This run uses the ASAP7 PDK with modified .lib files. The gates' delay, capacitance and power values were changed, so the results differ from those of the original ASAP7. The other PDK files (.lef, .gds, wire RC) are unchanged.

===== config.mk =====
export PLATFORM = asap7
export DESIGN_NAME = rvc_asap_5pl_fpga_in_sync
export DESIGN_NICKNAME = d
export VERILOG_FILES = /design/src/rtl/rvc_asap_5pl_fpga_in_sync.sv
export SDC_FILE = /design/constraint.sdc
export NUM_CORES = 1
export LEC_CHECK = 0
export ABC_AREA = 1
export BUFFER_PORTS_ARGS = -buffer_cell BUFx2_ASAP7_75t_R
export CORE_MARGIN = 1
export CORE_UTILIZATION = 45
export CORNER = WC
export DETAILED_ROUTE_END_ITERATION = 6
export SYNTH_ARGS = -nofsm -noshare
export SYNTH_HDL_FRONTEND = slang
export SYNTH_SLANG_ARGS = --single-unit
export WC_NLDM_LIB_FILES = /design/modified/asap7sc7p5t_AO_RVT_SS_nldm_211120.lib /design/modified/asap7sc7p5t_INVBUF_RVT_SS_nldm_220122.lib /design/modified/asap7sc7p5t_OA_RVT_SS_nldm_211120.lib /design/modified/asap7sc7p5t_SIMPLE_RVT_SS_nldm_211120.lib /design/modified/asap7sc7p5t_SEQ_RVT_SS_nldm_220123.lib

===== constraint.sdc =====
# times in ps, capacitances in fF
create_clock -name Clock -period 270 [get_ports Clock]
set_input_delay 13.5 -clock Clock [delete_from_list [all_inputs] [get_ports Clock]]
set_output_delay 13.5 -clock Clock [all_outputs]
set_load 10 [all_outputs]

===== src/rtl/rvc_asap_5pl_fpga_in_sync.sv =====
// Board-control input conditioning: 2-flop synchronizers, per-channel debounce,
// button polarity normalization and single-cycle press pulses.
module rvc_asap_5pl_fpga_in_sync #(
   parameter int unsigned DEBOUNCE_CYCLES   = 500000,
   parameter bit          BUTTON_ACTIVE_LOW = 1'b1
) (
   input  logic       Clock,
   input  logic       Rst,
   input  logic       RawButton_0,
   input  logic       RawButton_1,
   input  logic [9:0] RawSwitch,
   output logic       Button_0,
   output logic       Button_1,
   output logic       Button_0_Press,
   output logic       Button_1_Press,
   output logic [9:0] Switch
);

   localparam int unsigned CW      = (DEBOUNCE_CYCLES > 1) ? $clog2(DEBOUNCE_CYCLES) : 1;
   localparam int unsigned SW_W    = 10;
   localparam int unsigned NUM_BTN = 2;
   localparam logic [CW-1:0]      C_MAX   = CW'(DEBOUNCE_CYCLES - 1);
   // Idle (unpressed) pin level, so an unpressed button never looks pressed after reset
   localparam logic [NUM_BTN-1:0] BTN_IDLE = BUTTON_ACTIVE_LOW ? {NUM_BTN{1'b1}} : {NUM_BTN{1'b0}};

   logic [NUM_BTN-1:0]         btn_sync1, btn_sync2, btn_s;
   logic [SW_W-1:0]            sw_sync1, sw_sync2;

   logic [NUM_BTN-1:0]         btn_d, btn_d_nxt;
   logic [NUM_BTN-1:0][CW-1:0] btn_c, btn_c_nxt;
   logic [NUM_BTN-1:0]         btn_press, btn_press_nxt;
   logic [SW_W-1:0]            sw_d, sw_d_nxt;
   logic [CW-1:0]              sw_c, sw_c_nxt;

   // Two-flop synchronizers on every raw pin
   always_ff @(posedge Clock or negedge Rst) begin
      if (!Rst) begin
         btn_sync1 <= BTN_IDLE;
         btn_sync2 <= BTN_IDLE;
         sw_sync1  <= '0;
         sw_sync2  <= '0;
      end else begin
         btn_sync1 <= {RawButton_1, RawButton_0};
         btn_sync2 <= btn_sync1;
         sw_sync1  <= RawSwitch;
         sw_sync2  <= sw_sync1;
      end
   end

   assign btn_s = BUTTON_ACTIVE_LOW ? ~btn_sync2 : btn_sync2;

   // Debounce: any sample equal to the stable value restarts the qualification count
   always_comb begin
      btn_d_nxt     = btn_d;
      btn_c_nxt     = '0;
      btn_press_nxt = '0;
      sw_d_nxt      = sw_d;
      sw_c_nxt      = '0;
      for (int i = 0; i < NUM_BTN; i++) begin
         if (btn_s[i] != btn_d[i]) begin
            if (btn_c[i] == C_MAX) begin
               btn_d_nxt[i]     = btn_s[i];
               btn_press_nxt[i] = btn_s[i];
            end else begin
               btn_c_nxt[i] = btn_c[i] + CW'(1);
            end
         end
      end
      // Switch vector commits as a whole, taking whatever value is present at commit
      if (sw_sync2 != sw_d) begin
         if (sw_c == C_MAX) begin
            sw_d_nxt = sw_sync2;
         end else begin
            sw_c_nxt = sw_c + CW'(1);
         end
      end
   end

   always_ff @(posedge Clock or negedge Rst) begin
      if (!Rst) begin
         btn_d     <= '0;
         btn_c     <= '0;
         btn_press <= '0;
         sw_d      <= '0;
         sw_c      <= '0;
      end else begin
         btn_d     <= btn_d_nxt;
         btn_c     <= btn_c_nxt;
         btn_press <= btn_press_nxt;
         sw_d      <= sw_d_nxt;
         sw_c      <= sw_c_nxt;
      end
   end

   assign Button_0       = btn_d[0];
   assign Button_1       = btn_d[1];
   assign Button_0_Press = btn_press[0];
   assign Button_1_Press = btn_press[1];
   assign Switch         = sw_d;

endmodule


===== asap7_excerpts/config.mk =====
# From asap7/config.mk (excerpt)
# The design's config.mk overrides what is set with ?=.
export DONT_USE_CELLS          = *x1p*_ASAP7* *xp*_ASAP7*
export DONT_USE_CELLS          += SDF* ICG*
export IO_PLACER_H             ?= M4
export IO_PLACER_V             ?= M5
export PLACE_DENSITY ?= 0.60
export MIN_ROUTING_LAYER       ?= M2
export MIN_CLK_ROUTING_LAYER   ?= M4
export MAX_ROUTING_LAYER       ?= M7

===== asap7_excerpts/tech.lef =====
# From asap7/lef/asap7_tech_1x_201209.lef (excerpt)
LAYER M1
  TYPE ROUTING ;
  DIRECTION VERTICAL ;
  PITCH 0.036 ;
  WIDTH 0.018 ;
END M1
LAYER M2
  TYPE ROUTING ;
  DIRECTION HORIZONTAL ;
  WIDTH 0.018 ;
  PITCH 0.045 0.036 ;
END M2
LAYER M3
  TYPE ROUTING ;
  DIRECTION VERTICAL ;
  PITCH 0.036 ;
  WIDTH 0.018 ;
END M3
LAYER M4
  TYPE ROUTING ;
  DIRECTION HORIZONTAL ;
  PITCH 0.048 ;
  WIDTH 0.024 ;
END M4
LAYER M5
  TYPE ROUTING ;
  DIRECTION VERTICAL ;
  PITCH 0.048 ;
  WIDTH 0.024 ;
END M5
LAYER M6
  TYPE ROUTING ;
  DIRECTION HORIZONTAL ;
  PITCH 0.064 ;
  WIDTH 0.032 ;
END M6
LAYER M7
  TYPE ROUTING ;
  DIRECTION VERTICAL ;
  PITCH 0.064 ;
  WIDTH 0.032 ;
  TYPE ROUTING ;
  DIRECTION VERTICAL ;
END M7
# From asap7/lef/asap7sc7p5t_28_R_1x_220121a.lef (excerpt)
SITE asap7sc7p5t
  CLASS CORE ;
  SIZE 0.054 BY 0.270 ;
END asap7sc7p5t

===== asap7_excerpts/setRC.tcl =====
# From asap7/setRC.tcl (excerpt)
# Resistance in kohm and capacitance in fF, per um of wire. Final timing uses extracted values instead.
set_layer_rc -layer M2 -resistance 4.62311E-02 -capacitance 1.84542E-01
set_layer_rc -layer M3 -resistance 3.63251E-02 -capacitance 1.53955E-01
set_layer_rc -layer M4 -resistance 2.03083E-02 -capacitance 1.89434E-01
set_layer_rc -layer M5 -resistance 1.93005E-02 -capacitance 1.71593E-01
set_layer_rc -layer M6 -resistance 1.18619E-02 -capacitance 1.76146E-01
set_layer_rc -layer M7 -resistance 1.25311E-02 -capacitance 1.47030E-01
set_wire_rc -signal -resistance 3.23151E-02 -capacitance 1.73323E-01
set_wire_rc -clock -resistance 5.13971E-02 -capacitance 1.44549E-01

===== asap7_excerpts/modified/cells.lib =====
/* modified .lib (not the original values) */
/* An excerpt, not the whole library; the values are the modified ones that the flow read. It holds,
   for a selection of cell families, the type with the most instances after synthesis (run 1). Some
   cells of the worst setup path after synthesis (run 1) are included. Some of that path's arcs have
   their delay table, with only the index points near the path's slews and loads. Where several
   tables fit an arc's edges, the slowest sets its delay; tables that set no delay on this path are
   left out. The other tables are samples, cut to their first index points. Units and nominal
   conditions, the same in each file, are given once. Everything else is left out. */
/* /design/modified/asap7sc7p5t_AO_RVT_SS_nldm_211120.lib (modified) */
library (asap7sc7p5t_AO_RVT_SS_nldm_211120) {
  delay_model : table_lookup;
  capacitive_load_unit (1,ff);
  leakage_power_unit : "1pW";
  time_unit : "1ps";
  voltage_unit : "1V";
  nom_voltage : 0.63;
  lu_table_template (delay_template_7x7_x1) {
    variable_1 : input_net_transition;
    variable_2 : total_output_net_capacitance;
  }
  cell (AO21x1_ASAP7_75t_R) {
    area : 0.08748;
    leakage_power () {
      value : 1404.1;
    }
    pin (Y) {
      direction : output;
      function : "(A1 * A2) + (B)";
      timing () {
        related_pin : "A1";
        timing_sense : positive_unate;
        timing_type : combinational;
        cell_rise (delay_template_7x7_x1) {
          index_1 ("5, 10");
          index_2 ("0.72, 1.44");
          values ( \
            "12.0199, 14.5776", \
            "12.635, 15.1943" \
          );
        }
      }
    }
    pin (A1) {
      direction : input;
      capacitance : 0.684293;
    }
    pin (A2) {
      direction : input;
      capacitance : 0.702575;
    }
    pin (B) {
      direction : input;
      capacitance : 0.703758;
    }
  }
}
/* /design/modified/asap7sc7p5t_INVBUF_RVT_SS_nldm_220122.lib (modified) */
library (asap7sc7p5t_INVBUF_RVT_SS_nldm_211120) {
  lu_table_template (delay_template_7x7_x1) {
    variable_1 : input_net_transition;
    variable_2 : total_output_net_capacitance;
  }
  cell (BUFx6f_ASAP7_75t_R) {
    area : 0.1458;
    leakage_power () {
      value : 4865.63;
    }
    pin (Y) {
      direction : output;
      function : "A";
      timing () {
        related_pin : "A";
        timing_sense : positive_unate;
        timing_type : combinational;
        cell_rise (delay_template_7x7_x1) {
          index_1 ("10, 20, 40");
          index_2 ("2.88, 5.76, 11.52, 23.04");
          values ( \
            "12.3395, 14.4582, 18.1237, 25.1257", \
            "14.3497, 16.4156, 20.0806, 27.0673", \
            "17.9736, 20.0264, 23.7442, 30.7259" \
          );
        }
      }
    }
    pin (A) {
      direction : input;
      capacitance : 1.56694;
    }
  }
  cell (INVx1_ASAP7_75t_R) {
    area : 0.04374;
    leakage_power () {
      value : 1145.6;
    }
    pin (Y) {
      direction : output;
      function : "!A";
    }
    pin (A) {
      direction : input;
      capacitance : 0.578766;
    }
  }
  cell (INVx3_ASAP7_75t_R) {
    area : 0.0729;
    pin (Y) {
      direction : output;
      function : "!A";
      timing () {
        related_pin : "A";
        timing_sense : negative_unate;
        timing_type : combinational;
        cell_rise (delay_template_7x7_x1) {
          index_1 ("20, 40");
          index_2 ("1.44, 2.88, 5.76");
          values ( \
            "12.02, 15.6739, 21.519", \
            "15.8404, 20.9186, 28.5638" \
          );
        }
      }
    }
    pin (A) {
      direction : input;
      capacitance : 1.64217;
    }
  }
}
/* /design/modified/asap7sc7p5t_OA_RVT_SS_nldm_211120.lib (modified) */
library (asap7sc7p5t_OA_RVT_SS_nldm_211120) {
  lu_table_template (delay_template_7x7_x1) {
    variable_1 : input_net_transition;
    variable_2 : total_output_net_capacitance;
  }
  cell (OAI21x1_ASAP7_75t_R) {
    area : 0.11664;
    leakage_power () {
      value : 3188.38;
    }
    pin (Y) {
      direction : output;
      function : "(!A1 * !A2) + (!B)";
      timing () {
        related_pin : "A1";
        timing_sense : negative_unate;
        timing_type : combinational;
        cell_rise (delay_template_7x7_x1) {
          index_1 ("5, 10");
          index_2 ("0.72, 1.44, 2.88");
          values ( \
            "7.55605, 9.89415, 14.4985", \
            "8.26145, 10.5884, 15.2259" \
          );
        }
      }
    }
    pin (A1) {
      direction : input;
      capacitance : 1.23389;
    }
    pin (A2) {
      direction : input;
      capacitance : 1.04924;
    }
    pin (B) {
      direction : input;
      capacitance : 1.40107;
    }
  }
}
/* /design/modified/asap7sc7p5t_SIMPLE_RVT_SS_nldm_211120.lib (modified) */
library (asap7sc7p5t_SIMPLE_RVT_SS_nldm_211120) {
  lu_table_template (delay_template_7x7_x1) {
    variable_1 : input_net_transition;
    variable_2 : total_output_net_capacitance;
  }
  power_lut_template (power_template_7x7_x1) {
    variable_1 : input_transition_time;
    variable_2 : total_output_net_capacitance;
  }
  cell (AND2x4_ASAP7_75t_R) {
    area : 0.1458;
    pin (Y) {
      direction : output;
      function : "(A * B)";
      timing () {
        related_pin : "B";
        timing_sense : positive_unate;
        timing_type : combinational;
        cell_rise (delay_template_7x7_x1) {
          index_1 ("5, 10, 20, 40");
          index_2 ("2.88, 5.76");
          values ( \
            "16.3643, 19.7995", \
            "17.3063, 20.7356", \
            "19.3417, 22.76", \
            "23.0998, 26.5114" \
          );
        }
      }
    }
    pin (A) {
      direction : input;
      capacitance : 0.952813;
    }
    pin (B) {
      direction : input;
      capacitance : 0.914873;
    }
  }
  cell (AND3x1_ASAP7_75t_R) {
    area : 0.08748;
    leakage_power () {
      value : 2216.47;
    }
    pin (Y) {
      direction : output;
      function : "(A * B * C)";
      internal_power () {
        related_pin : "C";
        rise_power (power_template_7x7_x1) {
          index_1 ("5, 10, 20");
          index_2 ("0.72, 1.44");
          values ( \
            "0.050078, 0.0519389", \
            "0.0488829, 0.0507025", \
            "0.0472181, 0.0489225" \
          );
        }
      }
    }
    pin (A) {
      direction : input;
      capacitance : 0.548668;
    }
    pin (B) {
      direction : input;
      capacitance : 0.511133;
    }
    pin (C) {
      direction : input;
      capacitance : 0.510343;
    }
  }
  cell (NAND2x1_ASAP7_75t_R) {
    area : 0.08748;
    leakage_power () {
      value : 1489.05;
    }
    pin (Y) {
      direction : output;
      function : "(!A) + (!B)";
      timing () {
        related_pin : "A";
        timing_sense : negative_unate;
        timing_type : combinational;
        cell_rise (delay_template_7x7_x1) {
          index_1 ("5, 10");
          index_2 ("0.72, 1.44");
          values ( \
            "8.60483, 11.3333", \
            "9.55001, 12.3019" \
          );
        }
      }
      internal_power () {
        related_pin : "B";
        rise_power (power_template_7x7_x1) {
          index_1 ("5, 10, 20");
          index_2 ("0.72, 1.44, 2.88");
          values ( \
            "0.128512, 0.132532, 0.135456", \
            "0.123234, 0.128267, 0.131753", \
            "0.119136, 0.121851, 0.126933" \
          );
        }
      }
    }
    pin (A) {
      direction : input;
      capacitance : 1.3596;
    }
    pin (B) {
      direction : input;
      capacitance : 1.35893;
    }
  }
  cell (NOR2x1_ASAP7_75t_R) {
    area : 0.08748;
    leakage_power () {
      value : 1339;
    }
    pin (Y) {
      direction : output;
      function : "(!A * !B)";
      timing () {
        related_pin : "A";
        timing_sense : negative_unate;
        timing_type : combinational;
        cell_rise (delay_template_7x7_x1) {
          index_1 ("5, 10");
          index_2 ("0.72, 1.44, 2.88");
          values ( \
            "11.4347, 15.2477, 22.7907", \
            "12.773, 16.6143, 24.1883" \
          );
        }
      }
    }
    pin (A) {
      direction : input;
      capacitance : 1.05303;
    }
    pin (B) {
      direction : input;
      capacitance : 1.07033;
    }
  }
  cell (OR4x1_ASAP7_75t_R) {
    area : 0.10206;
    leakage_power () {
      value : 1508.11;
    }
    pin (Y) {
      direction : output;
      function : "(A) + (B) + (C) + (D)";
      timing () {
        related_pin : "A";
        timing_sense : positive_unate;
        timing_type : combinational;
        cell_rise (delay_template_7x7_x1) {
          index_1 ("5, 10");
          index_2 ("0.72, 1.44");
          values ( \
            "11.7933, 14.7786", \
            "12.9397, 15.9256" \
          );
        }
      }
    }
    pin (A) {
      direction : input;
      capacitance : 0.764503;
    }
    pin (B) {
      direction : input;
      capacitance : 0.703634;
    }
    pin (C) {
      direction : input;
      capacitance : 0.698077;
    }
    pin (D) {
      direction : input;
      capacitance : 0.724425;
    }
  }
  cell (TIEHIx1_ASAP7_75t_R) {
    area : 0.04374;
    leakage_power () {
      value : 1.15109;
    }
    pin (H) {
      direction : output;
      function : "1";
    }
  }
  cell (XNOR2x2_ASAP7_75t_R) {
    area : 0.16038;
    leakage_power () {
      value : 2820.77;
    }
    pin (Y) {
      direction : output;
      function : "(A * B) + (!A * !B)";
    }
    pin (A) {
      direction : input;
      capacitance : 1.34426;
    }
    pin (B) {
      direction : input;
      capacitance : 1.2796;
    }
  }
  cell (XOR2x1_ASAP7_75t_R) {
    area : 0.17496;
    pin (Y) {
      direction : output;
      function : "(A * !B) + (!A * B)";
      timing () {
        related_pin : "A";
        timing_sense : positive_unate;
        timing_type : combinational;
        when : "!B";
        cell_rise (delay_template_7x7_x1) {
          index_1 ("10, 20, 40");
          index_2 ("0.72, 1.44");
          values ( \
            "14.612, 17.3718", \
            "16.5886, 19.3156", \
            "19.9728, 22.6849" \
          );
        }
      }
    }
    pin (A) {
      direction : input;
      capacitance : 2.09729;
    }
    pin (B) {
      direction : input;
      capacitance : 2.10875;
    }
  }
}
/* /design/modified/asap7sc7p5t_SEQ_RVT_SS_nldm_220123.lib (modified) */
library (asap7sc7p5t_SEQ_RVT_SS_nldm_220123) {
  lu_table_template (delay_template_7x7) {
    variable_1 : input_net_transition;
    variable_2 : total_output_net_capacitance;
  }
  power_lut_template (passive_power_template_7x1) {
    variable_1 : input_transition_time;
  }
  cell (DFFASRHQNx1_ASAP7_75t_R) {
    area : 0.37908;
    leakage_power () {
      value : 3924.3;
    }
    pin (QN) {
      direction : output;
      function : "IQN";
      timing () {
        related_pin : "CLK";
        timing_sense : non_unate;
        timing_type : rising_edge;
        cell_fall (delay_template_7x7) {
          index_1 ("5, 10");
          index_2 ("2.88, 5.76");
          values ( \
            "50.9081, 60.9776", \
            "51.8175, 61.8801" \
          );
        }
      }
    }
    pin (CLK) {
      direction : input;
      capacitance : 0.442662;
      internal_power () {
        when : "(!D * !RESETN * !SETN * !QN)";
        rise_power (passive_power_template_7x1) {
          index_1 ("5, 10, 20");
          values ( \
            "0.199532, 0.198054, 0.195714" \
          );
        }
      }
    }
    pin (D) {
      direction : input;
      capacitance : 0.538367;
    }
    pin (RESETN) {
      direction : input;
      capacitance : 0.718106;
    }
    pin (SETN) {
      direction : input;
      capacitance : 1.04694;
    }
    ff (IQN,IQNN) {
      clear : "!SETN";
      clocked_on : "CLK";
      next_state : "!D";
      preset : "!RESETN";
    }
  }
}

Results with the modified .lib:
# Use of the excerpt's cells after synthesis (run 1)
# synth_cell_usage
lib_cell	n	total_area_um2
DFFASRHQNx1	95	36.013
INVx1	65	2.843
AND3x1	42	3.674
NAND2x1	35	3.062
NOR2x1	34	2.974
AO21x1	32	2.799
OAI21x1	25	2.916
XNOR2x2	13	2.085
AND2x4	5	0.729
BUFx6f	5	0.729
XOR2x1	2	0.350
OR4x1	2	0.204
INVx3	2	0.146
TIEHIx1	1	0.044
types not in the excerpt (20)	124	14.347
total	482	72.915

# Cell delays on the worst setup path before layout (run 1)
# No wires, ideal clock.
# synth_launch
kind	register to register
launch_clk_at_ps	0.0
# synth_arcs
lib_cell	arc	edge_in_out	input_slew_ps	load_cap_fF	arc_delay_ps
DFFASRHQNx1	CLK to QN	rise to fall	0.0	4.95	57.2
INVx3	A to Y	fall to rise	38.9	1.24	15.0
AND3x2	C to Y	rise to rise	17.1	1.57	27.3
BUFx6f	A to Y	rise to rise	14.5	5.65	15.3
AND3x2	C to Y	rise to rise	10.8	1.57	26.5
BUFx6f	A to Y	rise to rise	14.4	7.69	16.6
XOR2x1	A to Y	rise to rise	13.4	0.91	16.0
AND2x4	B to Y	rise to rise	15.2	0.54	15.6
# synth_path_end
t_arrival_ps	189.4
required_ps	254.4
slack_ps	65.0

Results with the modified .lib:
==> metrics.md, run 1 <==
| Metric | Value |
|---|---|
| Status | complete, no violations |
| Sequential share of power | 0.481 |
| Cts bufs inserted | 9 |
| Yosys Warn Count | 1 |
| Crit-path leading delay family | simple AND/OR/NAND/NOR gates |
| Routed len/inst | 1.56 um |
| Clock sinks | 95 |
| Worst skew pair latency | ~54 ps |
| Vias in the first global route | around 4,400 |
| Root Driver | BUFx4 |
| WS Path Type | register to register |
| Worst Skew | approximately 4.6 ps |
| Seq/Total Area, Yosys | 0.494 |
| First-pass GRT wire length | 1.98 mm |
| Top-level I/O count | 28 |
| Fillers | 827 |
| Worst reg2reg path depth | 7 |
| DRC | 0 |
| Slew Viols, Final | 0 |
| H-tree level count | 3 |
| Worst min path class | input port to async pin |
| Avg Cell Area, Syn | between 0.15 and 0.2 um2 |
| Flop2flop setup slack | roughly 32 ps |
| Antenna viol nets, final | 0 |
| Peak Freq | approximately 4200 MHz |
| Total grt overflow | 0 |
| Post-Syn Instances | 482 |
| Final setup vio count | 0 |
| Total track usage | 0.0714 |
| Post-synthesis register bit count | between 90 and 100 |
| Max IR drop VDD | 2390 uV |
| Clk slew on worst S/H paths | around 27 ps |
| RR Endpoint | sw_c[6]$_DFF_PN0_ |
| Clk pwr share | 0.357 |
| CP max stage cell | DFFASRHQNx1 |
| Routed vias/inst | 6.04 |
| Net Sw Frac | 0.394 |
| Slew headroom | 0.526 |
| Number of gates resized after cts | 0 |
| DR vias | about 4,600 |
| Post-synth cell types | 34 |
| PwrDens | between 5000 and 6000 nW/um2 |
| Place WS | 36.7 ps |
| Hpwl dp | 839 um |
| P_int | between 200 and 300 uW |
| Placer Congestion | about 0.56 |
| RSZ-0062 raised after global routing | no |
| Largest net degree at the start of global routing | 35 |
| Die Y | approximately 15 um |
| Number of I/O port buffers | 27 |
| Area Overhead vs Synth | 19.9% |
| DIE AREA | about 220 um2 |
| Std cell rows | 46 |
| Final hold vios | 0 |
| Die Width | between 10 and 15 um |
| Critical path launch point type | register |
| Worst setup EP type | register |
| Final TNS setup | 0 ps |
| Worst slew pin tran | between 150 and 200 ps |
| Tcrit/Tclk final | 0.880 |
| Critical Path End | sw_c[6]$_DFF_PN0_ |
| Minimum clock period | 238 ps |
| Crit. path cell count | 7 |
| Critical Path Start | sw_c[18]$_DFF_PN0_ |
| Final Routed Wirelength | around 1.2 mm |
| Crit Reg-Reg Startpoint | sw_c[18]$_DFF_PN0_ |
| CP max FO | 10 |
| Synth Cell Area | approximately 73 um2 |
| DR pass1 iterations | 3 |
| CTS Buffer Depth | 2 |
| Most frequent cells in the layout | DFFASRHQNx1 (95), TIEHIx1 (95), BUFx2 (82) |
| Switching power | 194 uW |
| Setup ws final | between 30 and 40 ps |
| Critical path arrival | 274 ps |
| CP Data Required Time | approximately 300 ps |
| Layout cell share with drive strength beyond 1 | 0.300 |
| Post-CTS setup buffer count | 0 |
| CP Cell Sequence | INVx1 -> NAND2x1 -> NOR2x1 -> AND2x2 -> NAND3x2 -> OAI21x1 -> NOR2x2 |
| WP buf/inv | 1 |
| Combinational Power Share | 0.163 |
| Starting Density | 0.463 |
| Starting DRC count in detailed routing | around 120 |
| Hold Buf Count CTS | a little under 50 |
| N_diodes | 0 |
| Final Net Count | ~680 |
| MaxCap Viol Count | 0 |
| Core Box Area | about 160 um2 |
| Utilization after layout | 0.555 |
| CTS tree | built |
| Crit-path max cell delay | roughly 53 ps |
| Leak | between 1 and 1.5 uW |
[power groups by stage]
stage	Combinational (uW)	Sequential [uW]	Clock [uW]
floorplan	57.7	240	0
global placement	71.4	241	0
detailed placement	71.7	241	0
CTS	79.5	236	180
global route	85.2	237	189
finish	79.9	236	175
[flip-flops by register name (all words and copies together) (netlist names)]
signal,flops
Switch,10
btn_c,38
btn_d,2
btn_press,2
btn_sync1,2
btn_sync2,2
sw_c,19
sw_sync1,10
sw_sync2,10
[layer usage]
metal	global-route usage	wire length [um]
M7	0	0
M6	0	0
M5	0.0263	35
M2	0.158	474
M4	0.0145	53
M3	0.150	619
[cell families after synthesis]
kind of cell / after synthesis / share of synthesized area
AO/OA/AOI/OAI: 89 / 0.129
XOR/XNOR: 16 / 0.0356
buffers and inverters: 85 / 0.0640
flip-flops: 95 / 0.494
other: 1 / 0.000600
AND/OR/NAND/NOR: 196 / 0.277
[synth_stat cells]
library cell / number / share of area
OA31x2: 1 / 0.0030
AOI21x1: 22 / 0.035
OR3x1: 2 / 0.0024
AND3x2: 11 / 0.015
OR2x2: 1 / 0.0012
OA21x2: 9 / 0.013
AND3x1: 42 / 0.050
BUFx5: 1 / 0.0016
OR4x1: 2 / 0.0028
DFFASRHQNx1: 95 / 0.49
OAI21x1: 25 / 0.040
INVx2: 7 / 0.0056
XNOR2x2: 13 / 0.029
NAND3x1: 10 / 0.022
AND2x4: 5 / 0.010
AND4x2: 2 / 0.0032
NOR2x1: 34 / 0.041
XOR2x1: 2 / 0.0048
INVx1: 65 / 0.039
AND3x4: 8 / 0.022
NAND3x2: 2 / 0.0080
XOR2x2: 1 / 0.0022
AO21x1: 32 / 0.038
AND4x1: 5 / 0.0070
BUFx6f: 5 / 0.010
NAND2x2: 1 / 0.0020
NOR2x2: 5 / 0.010
NAND2x1: 35 / 0.042
BUFx2: 1 / 0.0010
BUFx3: 3 / 0.0036
INVx4: 1 / 0.0012
TIEHIx1: 1 / 0.00060
INVx3: 2 / 0.0020
AND2x2: 31 / 0.037
[final cells by class]
type	instances	area, um2	area share
Clock buffer	10	1.04	0.0118
Clock inverter	6	1.55	0.0177
Sequential cell	95	36.0	0.412
Timing Repair Buffer	84	6.30	0.0721
Tie cell	95	4.16	0.0475
Inverter	75	3.48	0.0399
Multi-Input combinational cell	301	32.2	0.368
Tap cell	92	2.68	0.0307
[per-stage QoR]
stage               power [uW]  cells  cell area [um2]  hold WS (ps)
floorplan                  297    576             77.0         -7.49
global placement           312    693             81.3          17.7
detailed placement         313    693             81.3          17.7
CTS                        496    758             87.4          6.94
global route               512    758             87.4          9.25
finish                     491    758             87.4          5.96
[worst min-delay path by stage]
stage | start | endpoint | slack [ps] | depth (start not counted)
after floorplan | Rst | btn_sync1[0]$_DFF_PN1_ | -7 | 0
after global placement | RawSwitch[0] | sw_sync1[0]$_DFF_PN0_ | 18 | 1
after detailed placement | RawSwitch[2] | sw_sync1[2]$_DFF_PN0_ | 18 | 1
after CTS | Rst | sw_c[17]$_DFF_PN0_ | 7 | 2
after global routing | Rst | sw_c[17]$_DFF_PN0_ | 9 | 2
final | Rst | sw_c[17]$_DFF_PN0_ | 6 | 2
Power figures use the tool's default switching activity.
==> run 2: changes to the inputs <==
Settings changed: CTS_BUF_LIST set to BUFx4_ASAP7_75t_R BUFx8_ASAP7_75t_R BUFx16f_ASAP7_75t_R.
Clock period 270 ps to 240 ps, I/O delays scaled along.
Results with the modified .lib:
==> metrics.md, run 2 (synthesis results as in run 1) <==
| Metric | Value |
|---|---|
| Status | complete, no violations (unchanged) |
| Flop2flop setup slack | 16 ps (was 32 ps) |
| Placed cells | 694 (was 693) |
| Die Y | 14.7 um (unchanged) |
| Critical Path End | sw_c[6]$_DFF_PN0_ (unchanged) |
| Fin cells | 760 (was 758) |
| Critical path arrival | 271 ps (was 274 ps) |
| WS Path Type | register to register (unchanged) |
| Final Routed Wirelength | 1.16 mm (was 1.18 mm) |
| Worst skew pair latency | 54 ps (about the same) |
| Critical Path Start | sw_sync2[7]$_DFF_PN0_ (was sw_c[18]$_DFF_PN0_) |
| Top-level I/O count | 28 (unchanged) |
| DR pass1 iterations | 4 (was 3) |
| RR Endpoint | sw_c[6]$_DFF_PN0_ (unchanged) |
| Slew headroom | 0.555 (was 0.526) |
| Worst slew pin tran | 142 ps (was 152 ps) |
| CP Data Required Time | 287 ps (was 307 ps) |
| Crit Reg-Reg Startpoint | sw_sync2[7]$_DFF_PN0_ (was sw_c[18]$_DFF_PN0_) |
| M4 routed WL | 53 um (unchanged) |
| Cts bufs inserted | 9 (unchanged) |
| PwrDens | 6420 nW/um2 (was 5620 nW/um2) |
| Starting Density | 0.463 (unchanged) |
| Minimum clock period | 224 ps (was 238 ps) |
| Final setup vio count | 0 (unchanged) |
| MaxCap Viol Count | 0 (unchanged) |
| Starting DRC count in detailed routing | 128 (was 118) |
| Max reg flops | 38 (unchanged) |
| Worst min path class | input port to async pin (unchanged) |
| CTS Buffer Depth | 2 (unchanged) |
| Routed len/inst | 1.53 um (was 1.56 um) |
| Fillers | 850 (was 827) |
| Peak Freq | 4460 MHz (was 4210 MHz) |
| Placer Congestion | 0.528 (was 0.557) |
| Tcrit/Tclk final | 0.934 (was 0.880) |
| DRC | 0 (unchanged) |
| Vias in the first global route | 4,578 (was 4,383) |
| Post-CTS setup buffer count | 0 (unchanged) |
| Top Registers | btn_c (38), sw_c (19) (unchanged) |
| Total grt overflow | 0 (unchanged) |
| Max IR drop VDD | 2690 uV (was 2390 uV) |
| Layout cell share with drive strength beyond 1 | 0.302 (was 0.300) |
| First-pass GRT wire length | 2.00 mm (was 1.98 mm) |
| M3 routed WL | 609 um (was 619 um) |
| DIE AREA | 217 um2 (unchanged) |
| Setup ws final | 15.9 ps (was 32.5 ps) |
| CP max FO | 9 (was 10) |
| Total track usage | 0.0707 (was 0.0714) |
| Place WS | 17.7 ps (was 36.7 ps) |
| Worst Skew | 4.45 ps (was 4.56 ps) |
| Final hold vios | 0 (unchanged) |
| Most flops, register | btn_c (unchanged) |
| Core Box Area | 158 um2 (unchanged) |
| H-tree level count | 3 (unchanged) |
| Area of the multi-input gates | 32.2 um2 (unchanged) |
| Area Overhead vs Synth | 19.4% (was 19.9%) |
| Clk slew on worst S/H paths | 26 ps (was 27 ps) |
| DR vias | 4,495 (was 4,576) |
| CTS tree | built (unchanged) |
| Die Width | 14.7 um (unchanged) |
| Worst reg2reg path depth | 5 (was 7) |
| Slew Viols, Final | 0 (unchanged) |
| Worst setup EP type | register (unchanged) |
| Register area | 36.0 um2 (unchanged) |
| Final Net Count | 677 (was 675) |
| RSZ-0062 raised after global routing | no (unchanged) |
| Critical path launch point type | register (unchanged) |
| Number of I/O port buffers | 27 (unchanged) |
| Leak | 1.05 uW (was 1.04 uW) |
| Largest net degree at the start of global routing | 96 (was 35) |
| Routed vias/inst | 5.91 (was 6.04) |
| Root Driver | BUFx4 (unchanged) |
| N_diodes | 0 (unchanged) |
| Most frequent cells in the layout | DFFASRHQNx1 (95), TIEHIx1 (95), BUFx2 (84) (was DFFASRHQNx1 (95), TIEHIx1 (95), BUFx2 (82)) |
| Wire length on M2 | 464 um (was 474 um) |
| Clock sinks | 95 (unchanged) |
| Antenna viol nets, final | 0 (unchanged) |
| Final TNS setup | 0 ps (unchanged) |
| Std cell rows | 46 (unchanged) |
| Hpwl dp | 808 um (was 839 um) |
==> run 2: changes by cell type in the layout (fill, tap and decap cells not counted) <==
cell	before	now
BUFx2	82	84
CKINVDCx6p67	2	1
INVx5	2	3
BUFx5	1	0
INVx3	2	3
BUFx16f	0	1
CKINVDCx5p33	2	0
BUFx4f	1	0
BUFx3	0	1
BUFx8	0	1
==> run 2: metrics by stage <==
stage	power (uW)	hold WS [ps]	util	cell area, um2
floorplan	335	-8.99	-	77.0
CTS	564	0.109	0.552	87.0
global placement	350	16.1	0.516	81.3
detailed placement	351	16.2	0.516	81.3
finish	559	1.44	0.553	87.1
global route	583	5.72	0.553	87.1
==> run 2: area by class of cell <==
type                            instances  share of cell area
Tie cell                               95              0.0477
Clock buffer                           11              0.0162
Multi-Input combinational cell        301               0.370
Sequential cell                        95               0.414
Tap cell                               92              0.0308
Inverter                               75              0.0400
Timing Repair Buffer                   86              0.0737
Clock inverter                          5             0.00837
==> run 2: routing by layer <==
layer / part of all wire / up-vias / GRT usage
M7: 0 / - / 0
M6: 0 / 0 / 0
M5: 0.029 / 0 / 0.0245
M4: 0.046 / 29 / 0.0146
M3: 0.52 / 125 / 0.151
M2: 0.40 / 2533 / 0.155
M1: - / 1808 / -
==> run 2: worst max-delay path, stage by stage, from the launching register on <==
cell         delay (ps)
DFFASRHQNx1          53
XNOR2x2              25
AND3x1               38
INVx1                22
OAI21x1              55
NOR2x2               23
==> run 2: timing repair <==
action | in CTS | in global routing
endpoints found under the hold margin | 105 | 1
hold buffers | 49 | 1
resized for setup | 0 | 0
==> run 2: where the power goes <==
group	total [uW]	internal [uW]	switching, uW
combinational	88.3	37.8	49.7
clock	204	65.5	139
sequential	266	245	21.3
total	559	348	210
==> run 2: how the worst min path moves through the flow <==
| stage | from | endpoint | slack [ps] | cells past startpoint |
|---|---|---|---|---|
| finish | Rst | sw_c[16]$_DFF_PN0_ | 1 | 4 |
| global route | Rst | sw_c[16]$_DFF_PN0_ | 6 | 4 |
| CTS | RawButton_0 | btn_sync1[0]$_DFF_PN1_ | 0.1 | 4 |
| detailed placement | RawSwitch[9] | sw_sync1[9]$_DFF_PN0_ | 16 | 1 |
| global placement | RawSwitch[9] | sw_sync1[9]$_DFF_PN0_ | 16 | 1 |
| floorplan | Rst | btn_sync1[0]$_DFF_PN1_ | -9 | 0 |
==> run 3: changes to the inputs <==
Settings changed: BUFFER_PORTS_ARGS -buffer_cell BUFx2_ASAP7_75t_R to unset, CELL_PAD_IN_SITES_DETAIL_PLACEMENT set to 1, CELL_PAD_IN_SITES_GLOBAL_PLACEMENT set to 2, CORE_UTILIZATION 45 to 44, DONT_BUFFER_PORTS set to 1, PLACE_DENSITY_LB_ADDON set to 0.1.
Results with the modified .lib:
==> metrics.md, run 3 (synthesis results as in run 1) <==
| Metric | Value |
|---|---|
| Routed vias/inst | 6.05 (was 5.91) |
| Antenna viol nets, final | 0 (unchanged) |
| RSZ-0062 raised after global routing | no (unchanged) |
| Final hold vios | 0 (unchanged) |
| Root Driver | BUFx4 (unchanged) |
| Core Box Area | 162 um2 (was 158 um2) |
| Tot Pwr | 531 uW (was 559 uW) |
| Starting DRC count in detailed routing | 76 (was 128) |
| Peak Freq | 4480 MHz (was 4460 MHz) |
| Setup ws final | 16.9 ps (was 15.9 ps) |
| Fin area | 86.3 um2 (was 87.1 um2) |
| Final TNS setup | 0 ps (unchanged) |
| Routed len/inst | 1.73 um (was 1.53 um) |
| Min-delay src | RawSwitch[7] |
| Utilization after layout | 0.532 (was 0.553) |
| Total track usage | 0.0765 (was 0.0707) |
| Minimum clock period | 223 ps (was 224 ps) |
| RR Endpoint | sw_c[6]$_DFF_PN0_ (unchanged) |
| DIE AREA | 221 um2 (was 217 um2) |
| Flop2flop setup slack | 17 ps (was 16 ps) |
| Post-CTS setup buffer count | 0 (unchanged) |
| Die Y | 14.9 um (was 14.7 um) |
| DR pass1 iterations | 4 (unchanged) |
| H-tree level count | 3 (unchanged) |
| PwrDens | 6150 nW/um2 (was 6420 nW/um2) |
| Worst slew pin tran | 172 ps (was 142 ps) |
| Slew headroom | 0.464 (was 0.555) |
| Die Width | 14.9 um (was 14.7 um) |
| DR vias | 4,600 (was 4,495) |
| WS Path Type | register to register (unchanged) |
| Hold-critical path depth | 4 |
| Largest net degree at the start of global routing | 54 (was 96) |
| Hold Buf Count CTS | 63 (was 49) |
| Total grt overflow | 0 (unchanged) |
| CTS tree | built (unchanged) |
| Layout cell share with drive strength beyond 1 | 0.299 (was 0.302) |
| Worst reg2reg path depth | 5 (unchanged) |
| Hold Path End | sw_sync1[7]$_DFF_PN0_ |
| Place WS | 16.6 ps (was 17.7 ps) |
| Crit Reg-Reg Startpoint | sw_sync2[3]$_DFF_PN0_ (was sw_sync2[7]$_DFF_PN0_) |
| Tcrit/Tclk final | 0.930 (was 0.934) |
| DRC | 0 (unchanged) |
| Clock sinks | 95 (unchanged) |
| Max IR drop VDD | 2090 uV (was 2690 uV) |
| Worst Skew | 4.01 ps (was 4.45 ps) |
| Placer Congestion | 0.541 (was 0.528) |
| Worst min path class | input port to register (was input port to async pin) |
| Hpwl dp | 890 um (was 808 um) |
| Cts bufs inserted | 9 (unchanged) |
| Status | complete, no violations (unchanged) |
| Slew Viols, Final | 0 (unchanged) |
| CTS Buffer Depth | 2 (unchanged) |
| Starting Density | 0.449 (was 0.463) |
| First-pass GRT wire length | 2.21 mm (was 2.00 mm) |
| Vias in the first global route | 4,574 (was 4,578) |
| Worst setup EP type | register (unchanged) |
| Area Overhead vs Synth | 18.4% (was 19.4%) |
| CP Data Required Time | 288 ps (was 287 ps) |
| Critical Path Start | sw_sync2[3]$_DFF_PN0_ (was sw_sync2[7]$_DFF_PN0_) |
| Leak | 1.03 uW (was 1.05 uW) |
| Top-level I/O count | 28 (unchanged) |
| Worst skew pair latency | 53 ps (was 54 ps) |
| Max reg flops | 38 (unchanged) |
| Critical path arrival | 271 ps (about the same) |
| N_diodes | 0 (unchanged) |
| Most frequent cells in the layout | DFFASRHQNx1 (95), TIEHIx1 (95), BUFx2 (82) (was DFFASRHQNx1 (95), TIEHIx1 (95), BUFx2 (84)) |
| Most flops, register | btn_c (unchanged) |
| Clk slew on worst S/H paths | 23 ps (was 26 ps) |
| Final Routed Wirelength | 1.32 mm (was 1.16 mm) |
| CP max FO | 9 (unchanged) |
| Critical path launch point type | register (unchanged) |
| Number of I/O port buffers | 0 (was 27) |
| Top Registers | btn_c (38), sw_c (19) (unchanged) |
| MaxCap Viol Count | 0 (unchanged) |
| Placement Cell Area | 80.1 um2 (was 81.3 um2) |
| Final Net Count | 675 (was 677) |
| Std cell rows | 47 (was 46) |
| Final setup vio count | 0 (unchanged) |
run 3: changes by cell type in the layout (fill, tap and decap cells not counted), sizes merged:
cell	delta
INV	+1
CKINVDC	-1
BUF	-2
run 3: routing by layer:
metal  GRT usage  wire, um  vias up
M5        0.0281        43        0
M1             -         -     1803
M7             0         0        -
M2         0.167       524     2632
M4        0.0139        53       32
M3         0.163       697      133
M6             0         0        0
run 3: where the power goes:
group          leakage (uW)  internal [uW]  switching, uW
sequential            0.189            245           21.3
combinational         0.819           37.7           51.0
clock                0.0253           48.6            126
total                  1.03            332            199
run 3: final cells by class:
cell class                      count  area [um2]
Fill cell                        1131        76.1
Sequential cell                    95        36.0
Multi-Input combinational cell    301        32.2
Timing Repair Buffer               84        6.24
Tie cell                           95        4.16
Inverter                           75        3.48
Tap cell                           94        2.74
Clock buffer                       11        1.12
Clock inverter                      5       0.394
run 3: worst max path at each step:
stage                               to  slack (ps)  cells past startpoint
floorplan           sw_c[11]$_DFF_PN0_          35                      7
global placement     sw_c[6]$_DFF_PN0_          21                      5
detailed placement   sw_c[6]$_DFF_PN0_          17                      5
CTS                  sw_c[6]$_DFF_PN0_          16                      5
global route         sw_c[6]$_DFF_PN0_           8                      5
finish               sw_c[6]$_DFF_PN0_          17                      5
run 3: worst max-delay path, stage by stage, from the launching register on:
cell and delay (ps):
DFFASRHQNx1 53, XNOR2x2 26, AND3x1 38, INVx1 22, OAI21x1 55, NOR2x2 23
run 3: through the flow:
stage | cells | hold WS [ps]
final | 760 | 4.38
after global routing | 760 | 0.724
after CTS | 759 | 0.0487
after detailed placement | 680 | 0.179
after global placement | 680 | 0.997
after floorplan | 576 | -8.99
